==> config.mk <==
export PLATFORM = asap7
export DESIGN_NAME = cache_bus_arbiter_flat
export DESIGN_NICKNAME = d
export VERILOG_FILES = /design/src/rtl/cache_bus_arbiter_pkg.sv /design/src/rtl/cache_bus_arbiter_if.sv /design/src/rtl/cache_bus_arbiter_rr_picker.sv /design/src/rtl/cache_bus_arbiter.sv /design/src/flat_wrapper.sv
export SDC_FILE = /design/constraint.sdc
export NUM_CORES = 1
export LEC_CHECK = 0
export BUFFER_PORTS_ARGS = -buffer_cell BUFx2_ASAP7_75t_R
export CORE_AREA = 1 1 17.2 17.4
export CORNER = TC
export DETAILED_ROUTE_END_ITERATION = 8
export DIE_AREA = 0 0 18.2 18.4
export HOLD_SLACK_MARGIN = 6.0
export PLACE_DENSITY = 0.59
export SLEW_MARGIN = 20
export SYNTH_ARGS = -nofsm -noshare
export SYNTH_HDL_FRONTEND = slang
export SYNTH_SLANG_ARGS = --single-unit
export TNS_END_PERCENT = 5
==> constraint.sdc <==
# times in ps, capacitances in fF
create_clock -name clk -period 400 [get_ports clk]
set_input_delay 80 -clock clk [delete_from_list [all_inputs] [get_ports clk]]
set_output_delay 80 -clock clk [all_outputs]
set_load 5 [all_outputs]
==> src/rtl/cache_bus_arbiter_pkg.sv <==
// Shared cache-bus types and arbiter FSM encodings used by the arbiter, its
// interface and its picker.
package cache_bus_arbiter_pkg;

    typedef struct packed {
        logic        valid;
        logic        we;
        logic [31:0] addr;
        logic [3:0]  wstrb;
        logic [31:0] wdata;
    } cache_bus_req_t;

    typedef struct packed {
        logic        ready;
        logic        data_ok;
        logic        data_last;
        logic [31:0] rdata;
    } cache_bus_resp_t;

    typedef enum logic [1:0] {
        ARB_IDLE = 2'd0,
        ARB_ADDR = 2'd1,
        ARB_DATA = 2'd2
    } cache_arb_state_e;

    // Plain-constant copies of cache_arb_state_e for legacy tools.
    localparam logic [1:0] ST_IDLE = 2'd0;
    localparam logic [1:0] ST_ADDR = 2'd1;
    localparam logic [1:0] ST_DATA = 2'd2;

endpackage

==> src/rtl/cache_bus_arbiter_if.sv <==
// Bundle of upstream/downstream cache-bus signals around the arbiter.
// slave = arbiter view, master = environment (masters + downstream port) view.
interface cache_bus_arbiter_if #(
    parameter int PORT_NUM = 4
);
    import cache_bus_arbiter_pkg::*;

    cache_bus_req_t  [PORT_NUM-1:0] req_i;
    cache_bus_resp_t [PORT_NUM-1:0] resp_o;
    cache_bus_req_t                 req_o;
    cache_bus_resp_t                resp_i;
    logic            [PORT_NUM-1:0] grant_o;

    modport slave  (input  req_i, resp_i, output resp_o, req_o, grant_o);
    modport master (output req_i, resp_i, input  resp_o, req_o, grant_o);

endinterface

==> src/rtl/cache_bus_arbiter_rr_picker.sv <==
// rr_picker: combinational one-hot priority picker; the search starts at
// i_base and wraps modulo N, so base 0 gives plain lowest-index priority.
module cache_bus_arbiter_rr_picker #(
    parameter int N  = 4,
    parameter int IW = $clog2(N)
) (
    input  logic [N-1:0]  i_req,
    input  logic [IW-1:0] i_base,
    output logic [N-1:0]  o_gnt,
    output logic [IW-1:0] o_idx
);
    logic [IW:0]   w_sum;
    logic [IW-1:0] w_pos;
    logic          w_found;

    always_comb begin
        o_gnt   = '0;
        o_idx   = '0;
        w_found = 1'b0;
        w_sum   = '0;
        w_pos   = '0;
        for (int i = 0; i < N; i++) begin
            w_sum = {1'b0, i_base} + (IW+1)'(i);
            if (w_sum >= (IW+1)'(N)) begin
                w_sum = w_sum - (IW+1)'(N);
            end
            w_pos = w_sum[IW-1:0];
            if (!w_found && i_req[w_pos]) begin
                o_gnt[w_pos] = 1'b1;
                o_idx        = w_pos;
                w_found      = 1'b1;
            end
        end
    end

endmodule

==> src/rtl/cache_bus_arbiter.sv <==
// PORT_NUM-to-1 cache-bus arbiter, one transaction in flight, round-robin or
// fixed priority with starvation promotion. CACHE_ARB_PERF_EN adds perf counters.
module cache_bus_arbiter
    import cache_bus_arbiter_pkg::*;
#(
    parameter int PORT_NUM = 4,
    parameter int RR_MODE  = 1,
    parameter int MAX_WAIT = 64
) (
    input  logic               clk,
    input  logic               rst_n,
    cache_bus_arbiter_if.slave bus_if
`ifdef CACHE_ARB_PERF_EN
    ,
    output logic [PORT_NUM-1:0][31:0] perf_grant_o,
    output logic [PORT_NUM-1:0][31:0] perf_wait_o
`endif
);
    localparam int IW = $clog2(PORT_NUM);
    localparam int CW = $clog2(MAX_WAIT + 1);

    logic [1:0]          r_state;
    logic [PORT_NUM-1:0] r_grant;
    logic [IW-1:0]       r_owner;
    logic [IW-1:0]       r_last_owner;

    logic [PORT_NUM-1:0] w_valid;
    logic [PORT_NUM-1:0] w_starved;
    logic [PORT_NUM-1:0] w_pick_req;
    logic [PORT_NUM-1:0] w_pick_gnt;
    logic [IW-1:0]       w_pick_idx;
    logic [IW-1:0]       w_base;
    logic                w_idle;
    logic                w_done;

    assign w_idle = (r_state == ST_IDLE);
    assign w_done = bus_if.resp_i.data_ok && bus_if.resp_i.data_last &&
                    (((r_state == ST_ADDR) && bus_if.resp_i.ready) || (r_state == ST_DATA));

    // Starved ports (fixed mode only) pre-empt everyone; ties go to the lowest index.
    assign w_pick_req = ((RR_MODE == 0) && (|w_starved)) ? w_starved : w_valid;
    assign w_base     = (RR_MODE == 0) ? '0 :
                        (r_last_owner == IW'(PORT_NUM - 1)) ? '0 : r_last_owner + IW'(1);

    cache_bus_arbiter_rr_picker #(
        .N  (PORT_NUM),
        .IW (IW)
    ) u_picker (
        .i_req  (w_pick_req),
        .i_base (w_base),
        .o_gnt  (w_pick_gnt),
        .o_idx  (w_pick_idx)
    );

    always_ff @(posedge clk or negedge rst_n) begin
        if (!rst_n) begin
            r_state      <= ST_IDLE;
            r_grant      <= '0;
            r_owner      <= '0;
            r_last_owner <= IW'(PORT_NUM - 1);
        end else begin
            case (r_state)
                ST_IDLE: begin
                    if (|w_valid) begin
                        r_state <= ST_ADDR;
                        r_grant <= w_pick_gnt;
                        r_owner <= w_pick_idx;
                    end
                end
                ST_ADDR, ST_DATA: begin
                    if (w_done) begin
                        r_state      <= ST_IDLE;
                        r_grant      <= '0;
                        r_last_owner <= r_owner;
                    end else if (bus_if.resp_i.ready) begin
                        r_state <= ST_DATA;
                    end
                end
                default: r_state <= ST_IDLE;
            endcase
        end
    end

    assign bus_if.grant_o = r_grant;
    assign bus_if.req_o   = (|r_grant) ? bus_if.req_i[r_owner] : '0;

    generate
        for (genvar gi = 0; gi < PORT_NUM; gi++) begin : g_port
            logic [CW-1:0] r_wait;

            assign w_valid[gi]        = bus_if.req_i[gi].valid;
            assign w_starved[gi]      = w_valid[gi] && (r_wait == CW'(MAX_WAIT));
            assign bus_if.resp_o[gi]  = r_grant[gi] ? bus_if.resp_i : '0;

            always_ff @(posedge clk or negedge rst_n) begin
                if (!rst_n) begin
                    r_wait <= '0;
                end else if (!w_valid[gi] || r_grant[gi] || (w_idle && w_pick_gnt[gi])) begin
                    r_wait <= '0;
                end else if (r_wait != CW'(MAX_WAIT)) begin
                    r_wait <= r_wait + CW'(1);
                end
            end

`ifdef CACHE_ARB_PERF_EN
            logic [31:0] r_perf_grant;
            logic [31:0] r_perf_wait;

            always_ff @(posedge clk or negedge rst_n) begin
                if (!rst_n) begin
                    r_perf_grant <= '0;
                    r_perf_wait  <= '0;
                end else begin
                    if (w_done && r_grant[gi]) begin
                        r_perf_grant <= r_perf_grant + 32'd1;
                    end
                    if (w_valid[gi] && !r_grant[gi]) begin
                        r_perf_wait <= r_perf_wait + 32'd1;
                    end
                end
            end

            assign perf_grant_o[gi] = r_perf_grant;
            assign perf_wait_o[gi]  = r_perf_wait;
`endif
        end
    endgenerate

endmodule

==> src/flat_wrapper.sv <==
// flat-port wrapper written by rule: the top's interface ports become plain ports
module cache_bus_arbiter_flat import cache_bus_arbiter_pkg::*;
#(
    parameter int PORT_NUM = 4,
    parameter int RR_MODE  = 1,
    parameter int MAX_WAIT = 64
)
  (clk, rst_n, bus_if_req_i, bus_if_resp_i, bus_if_resp_o, bus_if_req_o, bus_if_grant_o);
  cache_bus_arbiter_if #(.PORT_NUM(PORT_NUM)) bus_if_i ();
  input  logic clk;
  input  logic rst_n;
  input wire logic [$bits(bus_if_i.req_i)-1:0] bus_if_req_i;
  input wire logic [$bits(bus_if_i.resp_i)-1:0] bus_if_resp_i;
  output wire logic [$bits(bus_if_i.resp_o)-1:0] bus_if_resp_o;
  output wire logic [$bits(bus_if_i.req_o)-1:0] bus_if_req_o;
  output wire logic [$bits(bus_if_i.grant_o)-1:0] bus_if_grant_o;
  assign bus_if_i.req_i = bus_if_req_i;
  assign bus_if_i.resp_i = bus_if_resp_i;
  assign bus_if_resp_o = bus_if_i.resp_o;
  assign bus_if_req_o = bus_if_i.req_o;
  assign bus_if_grant_o = bus_if_i.grant_o;
  cache_bus_arbiter #(.PORT_NUM(PORT_NUM), .RR_MODE(RR_MODE), .MAX_WAIT(MAX_WAIT)) u_core (.clk(clk), .rst_n(rst_n), .bus_if(bus_if_i));
endmodule
# ---- Yosys cells after proc, flatten, opt, wreduce, memory -nomap -nowiden
# Cells that the tools add are included.
dict set report op_classes {
  bitwise 3
  eq_ne 6
  magnitude_cmp 13
  n_addsub 8
  mux 46
  n_reduce_logical 23
}
# op n
set op_table {}
lappend op_table {{70-bit binary-select mux with 2-bit select} 1}
lappend op_table {{35-bit two-way mux} 4}
lappend op_table {{70-bit two-way mux} 2}
lappend op_table {{2-bit two-way mux} 12}
lappend op_table {{4-bit two-way mux} 6}
lappend op_table {{2-bit by 3-bit less-than comparator with 1-bit output, second input constant} 5}
lappend op_table {{4-bit bitwise OR} 3}
lappend op_table {{1-bit two-way mux} 11}
lappend op_table {{1-bit logical AND} 10}
lappend op_table {{3-bit greater-or-equal comparator, second input constant} 3}
lappend op_table {{1-bit binary-select mux with 2-bit select} 4}
lappend op_table {{1-bit demux with 2-bit select} 4}
lappend op_table {{2-bit by 1-bit greater-or-equal comparator with 1-bit output, second input constant} 4}
lappend op_table {{4-bit case mux with 2 select lines} 1}
lappend op_table {{4-bit OR reduction} 2}
lappend op_table {{2-bit by 1-bit subtractor with 2-bit output, second input constant} 4}
lappend op_table {{2-bit by 2-bit adder with 3-bit output, second input constant} 2}
lappend op_table {{2-bit AND reduction} 3}
lappend op_table {{2-bit equality test, second input constant} 2}
lappend op_table {{2-bit case mux with 2 select lines} 1}
lappend op_table {{2-bit by 1-bit adder with 3-bit output, second input constant} 1}
lappend op_table {{2-bit by 3-bit greater-or-equal comparator with 1-bit output, second input constant} 1}
lappend op_table {{1-bit logical NOT} 3}
lappend op_table {{3-bit by 2-bit != test with 1-bit output, second input constant} 1}
lappend op_table {{other kinds (9)} 9}
dict set report word_totals {
  input_bits 317
  register_bits 10
  out_inout_bits 214
}

# ---- Depth between registers and ports, before layout
dict set report depth {
  depth_word 18
  mapped_depth 7
}

# ---- Hierarchy
# A second synthesis with hierarchy kept.
dict set report hier_totals {
  hier_cells 769
  hier_area_um2 69.240
}
# mod area_each_um2 cells_per_inst n_inst
set modules_own_cells {}
lappend modules_own_cells {cache_bus_arbiter 66.077 741 1}
lappend modules_own_cells {cache_bus_arbiter_rr_picker 3.164 28 1}

# ---- Worst setup path before layout
# OpenSTA, ideal clock, no wires.
dict set report synth_timing {
  path_kind {reg2out}
  start {reg u_core.r_owner[1]}
  end {out bus_if_req_o[31]}
  n_path_buf 3
  path_slack_ps 100.1
  stages_incl_launch_ff 8
  arrival_time_ps 219.9
  cell_sequence {DFFASRHQNx1 -> BUFx3 -> BUFx4f -> BUFx4f -> NAND2x1 -> OA211x2 -> INVx1 -> OA211x2}
}
dict set report synth_between {
  elab_chain_cells 3
}
# element line
set synth_lines {}
lappend synth_lines {{start: declaration} cache_bus_arbiter.sv:24} ;# logic [IW-1:0] r_owner;
lappend synth_lines {{start signal: assignment} cache_bus_arbiter.sv:67} ;# r_owner <= w_pick_idx;
lappend synth_lines {{70-bit binary-select mux with 2-bit select} cache_bus_arbiter.sv:85} ;# assign bus_if.req_o = (|r_grant) ? bus_if.req_i[r_owner] : '0;
lappend synth_lines {{70-bit two-way mux (not written as such)} cache_bus_arbiter.sv:85}
lappend synth_lines {{70-bit two-way mux} cache_bus_arbiter.sv:85}
lappend synth_lines {{end: declaration} flat_wrapper.sv:15} ;# output wire logic [$bits(bus_if_i.req_o)-1:0] bus_if_req_o;
# Every way passes these cells. The select of a mux whose other input is x is not followed.

# ---- Final worst setup path
dict set report layout_timing {
  start {reg u_core.r_owner[0]}
  end {out bus_if_req_o[2]}
}
# The elaborated chain is that of the path after synthesis.

==> run_results.csv <==
group,metric,value,unit
power,leakagePower,103.7,nW
timing,hold_violations,0,
timing,tns,0,ps
critical_path,path_cells,"BUFx6f, OA211x2, INVx1, OA211x2, BUFx2",
synthesis,ys_warn_count,1,
drt,via_per_inst,6.373,
synthesis,synth_area_leaders,"AND2x2, OA211x2, INVx1, AO21x1, NAND2x1",
drt,vias,8884,
place,dp_hpwl,2633,um
power,ir_drop,7201,uV
synthesis,post_synth_instance_area,69.27,sq um
layout,drive_above_1_share,72.68,%
global_routing,grt_pass1_wl,4535,um
critical_path,cp_max_fo,64,
synthesis,synth_area_leader_cell,"AND2x2",
timing,clock.fmax,2521,MHz
cts,clkSinkCount,10,
critical_path,worst_ep_required_time,320,ps
place,dpl_cell_area,108.3,sq um
cts,clock_path_buffers,2,
timing,rsz0062_at_grt,"yes",
place,gp_congestion,0.6142,
timing,fin_skew,1.681,ps
drt,drtAntennaViolNets,0,
cts,cts-htree-levels,1,
timing,finalMaxSlewViolations,0,
synthesis,synth_compound_area_share,37.53,%
global_routing,grt_pass1_vias,8278,
critical_path,crit_family,"compound AO/OA/AOI/OAI gates",
cts,clk_latency,48,ps
place,portBuffers,530,
synthesis,synthArstFlopShare,100.0,%
synthesis,synthFlopType,"DFFASRHQNx1",
cts,cts_tree,"built",
floorplanning,initial_core_util,26.48,%
cts,clock-root-buffer,"BUFx4",
layout,register_area,3.791,sq um
layout,stdcell_area,109.3,sq um
layout,antennaDiodeCount,0,
outcome,outcome,"finished, final reports clean",
synthesis,synth_cells,785,
global_routing,grt_overflow,0,
timing,relSlewSlack,63.31,%
synthesis,seq_area_frac_synth,5.473,%
drt,wire_per_inst,2.275,um
critical_path,r2r_cells,4,
worst_hold_path,hp-class,"primary input to asynchronous set/reset pin",
layout,final_core_util,41.79,%
synthesis,synth.distinct_cells,26,
timing,setup_viol_count_final,0,
critical_path,r2r_end,"u_core.bus_if.grant_o[0]",
power,p_per_area,18850,nW/um^2
critical_path,crit_arrival,317,ps
drt,drt_iter0_drc,223,
critical_path,rrSetupSlack,151,ps
critical_path,r2r_start,"u_core.r_last_owner[1]",
synthesis,synth_xor_area_share,0,%
drt,drcViolationCount,0,
floorplanning,dieArea,334.9,sq um
cts,cts_made_buffers,3,
layout,nets,1592,
global_routing,grt_usage,10.50,%
floorplanning,die_h,18.40,um
drt,finalWirelength,3172,um
timing,tightest_slew,117.4,ps
floorplanning,rows,60,
critical_path,crit_type,"flop to primary output",
cts,cts_hold_buf,0,
critical_path,endpoint_kind,"primary output",
timing,finalCriticalPeriod,396.7,ps
critical_path,crit_buf_inv,3,
critical_path,slowest_stage,"DFFASRHQNx1",
synthesis,synthAdderAreaFrac,0,%
layout,synthToLayoutAreaGrowth,57.80,%
layout,nFillCells,1538,
synthesis,yosysTopAreaCellShare,27.28,%
timing,min_period_over_period,99.17,%
floorplanning,core_area,261.6,sq um
synthesis,synth.avg_cell_area,0.08824,sq um
layout,multi_input_comb_area,53.03,sq um
floorplanning,die_w,18.20,um
drt,first_pass_iters,4,
global_routing,grt_max_degree,79,
floorplanning,ios,531,
synthesis,synth_comb_area_leader,"simple AND/OR/NAND/NOR gates",
job,drv_cap,0,
cts,clk_pin_slew_worst_paths,16,ps
synthesis,synth_simple_gate_area_share,39.02,%
critical_path,cp-start-kind,"flop",
critical_path,crit_path_frequent_cell,"OA211x2",
critical_path,cp_slowest_stage_delay,68,ps
synthesis,synth_seq_cells,10,
per-layer routing:
| metal | wire, um | track usage [%] |
|---|---|---|
| M5 | 385 | 6.695 |
| M3 | 1267 | 18.22 |
| M4 | 466 | 4.970 |
| M7 | 0 | 0 |
| M6 | 0 | 0 |
| M2 | 1053 | 22.39 |
what timing repair did:
item                       CTS  global route
cloned                       0             1
setup endpoints to repair   15            68
pin swaps                    0             6
setup buffers                0             1
resized for setup            3             4
logic make-up (layout without fill, tap and decap cells):
kind of cell / Yosys count / in the layout
buffers and inverters: 226 / 706
flip-flops: 10 / 10
other: 1 / 10
AND/OR/NAND/NOR: 307 / 307
AO/OA/AOI/OAI: 241 / 241
worst register-to-register path: stages, from the launching register on:
cell	delay, ps
DFFASRHQNx1	101
INVx1	49
OA21x2	33
OA211x2	25
AO32x1	25
power by group:
group,leakage [nW],internal (mW),switching [mW]
logic,101,0.862,1.10
registers,1.71,0.0488,0.0179
clock network,0.597,0.0218,0.0108
total,104,0.933,1.13
final cells by class:
type / instances / area share, %
multi-input cells: 548 / 48.51
repair buffers: 550 / 37.87
inverters: 152 / 6.109
flip-flops and latches: 10 / 3.468
well taps: 120 / 3.201
clock buffers: 4 / 0.4402
tie cells: 10 / 0.4002
stage by stage:
stage	std cells	setup slack [ps]	power, mW	hold WS, ps
finish	1394	3.316	2.060	32.38
global route	1394	-4.655	2.138	31.48
CTS	1392	-1.004	2.060	31.37
detailed placement	1388	49.69	2.022	84.93
global placement	1388	52.09	2.021	84.49
floorplan	794	100.1	1.576	53.33
synth_stat cells (all sizes together) (4+ instances only):
cell type / number
AO21: 75
DFFASRHQN: 10
OR4: 5
OA211: 145
OA21: 5
AND2: 217
INV: 152
AND3: 4
BUF: 74
AO32: 6
NAND2: 73
how the worst max path moves through the flow:
stage                      start          endpoint  slack [ps]  cells past startpoint
3_3_place_gp   u_core.r_owner[1]   bus_if_req_o[2]          52                      6
5_1_grt        u_core.r_owner[1]  bus_if_req_o[19]          -5                      8
3_5_place_dp   u_core.r_owner[1]   bus_if_req_o[2]          50                      6
6_report       u_core.r_owner[0]   bus_if_req_o[2]           3                      5
4_1_cts        u_core.r_owner[1]  bus_if_req_o[43]          -1                      7
2_1_floorplan  u_core.r_owner[1]  bus_if_req_o[31]         100                      7
layout by cell type, fill, tap and decap left out, drive strengths merged:
cell / count
TIEHI: 10
AOI22: 1
OA21: 5
AND2: 217
DFFASRHQN: 10
AO21: 75
AOI21: 3
OA211: 145
NOR2: 3
INV: 152
OR2: 3
OR4: 5
AND5: 1
AO22: 2
AO32: 6
OR3: 1
OAI21: 3
AOI221: 1
NAND2: 73
BUF: 554
AND3: 4
state kept, by name, indices dropped and copies added, names as in the netlist:
name                   count
u_core.r_state             2
u_core.bus_if.grant_o      4
u_core.r_owner             2
u_core.r_last_owner        2
Power figures use the tool's default switching activity.
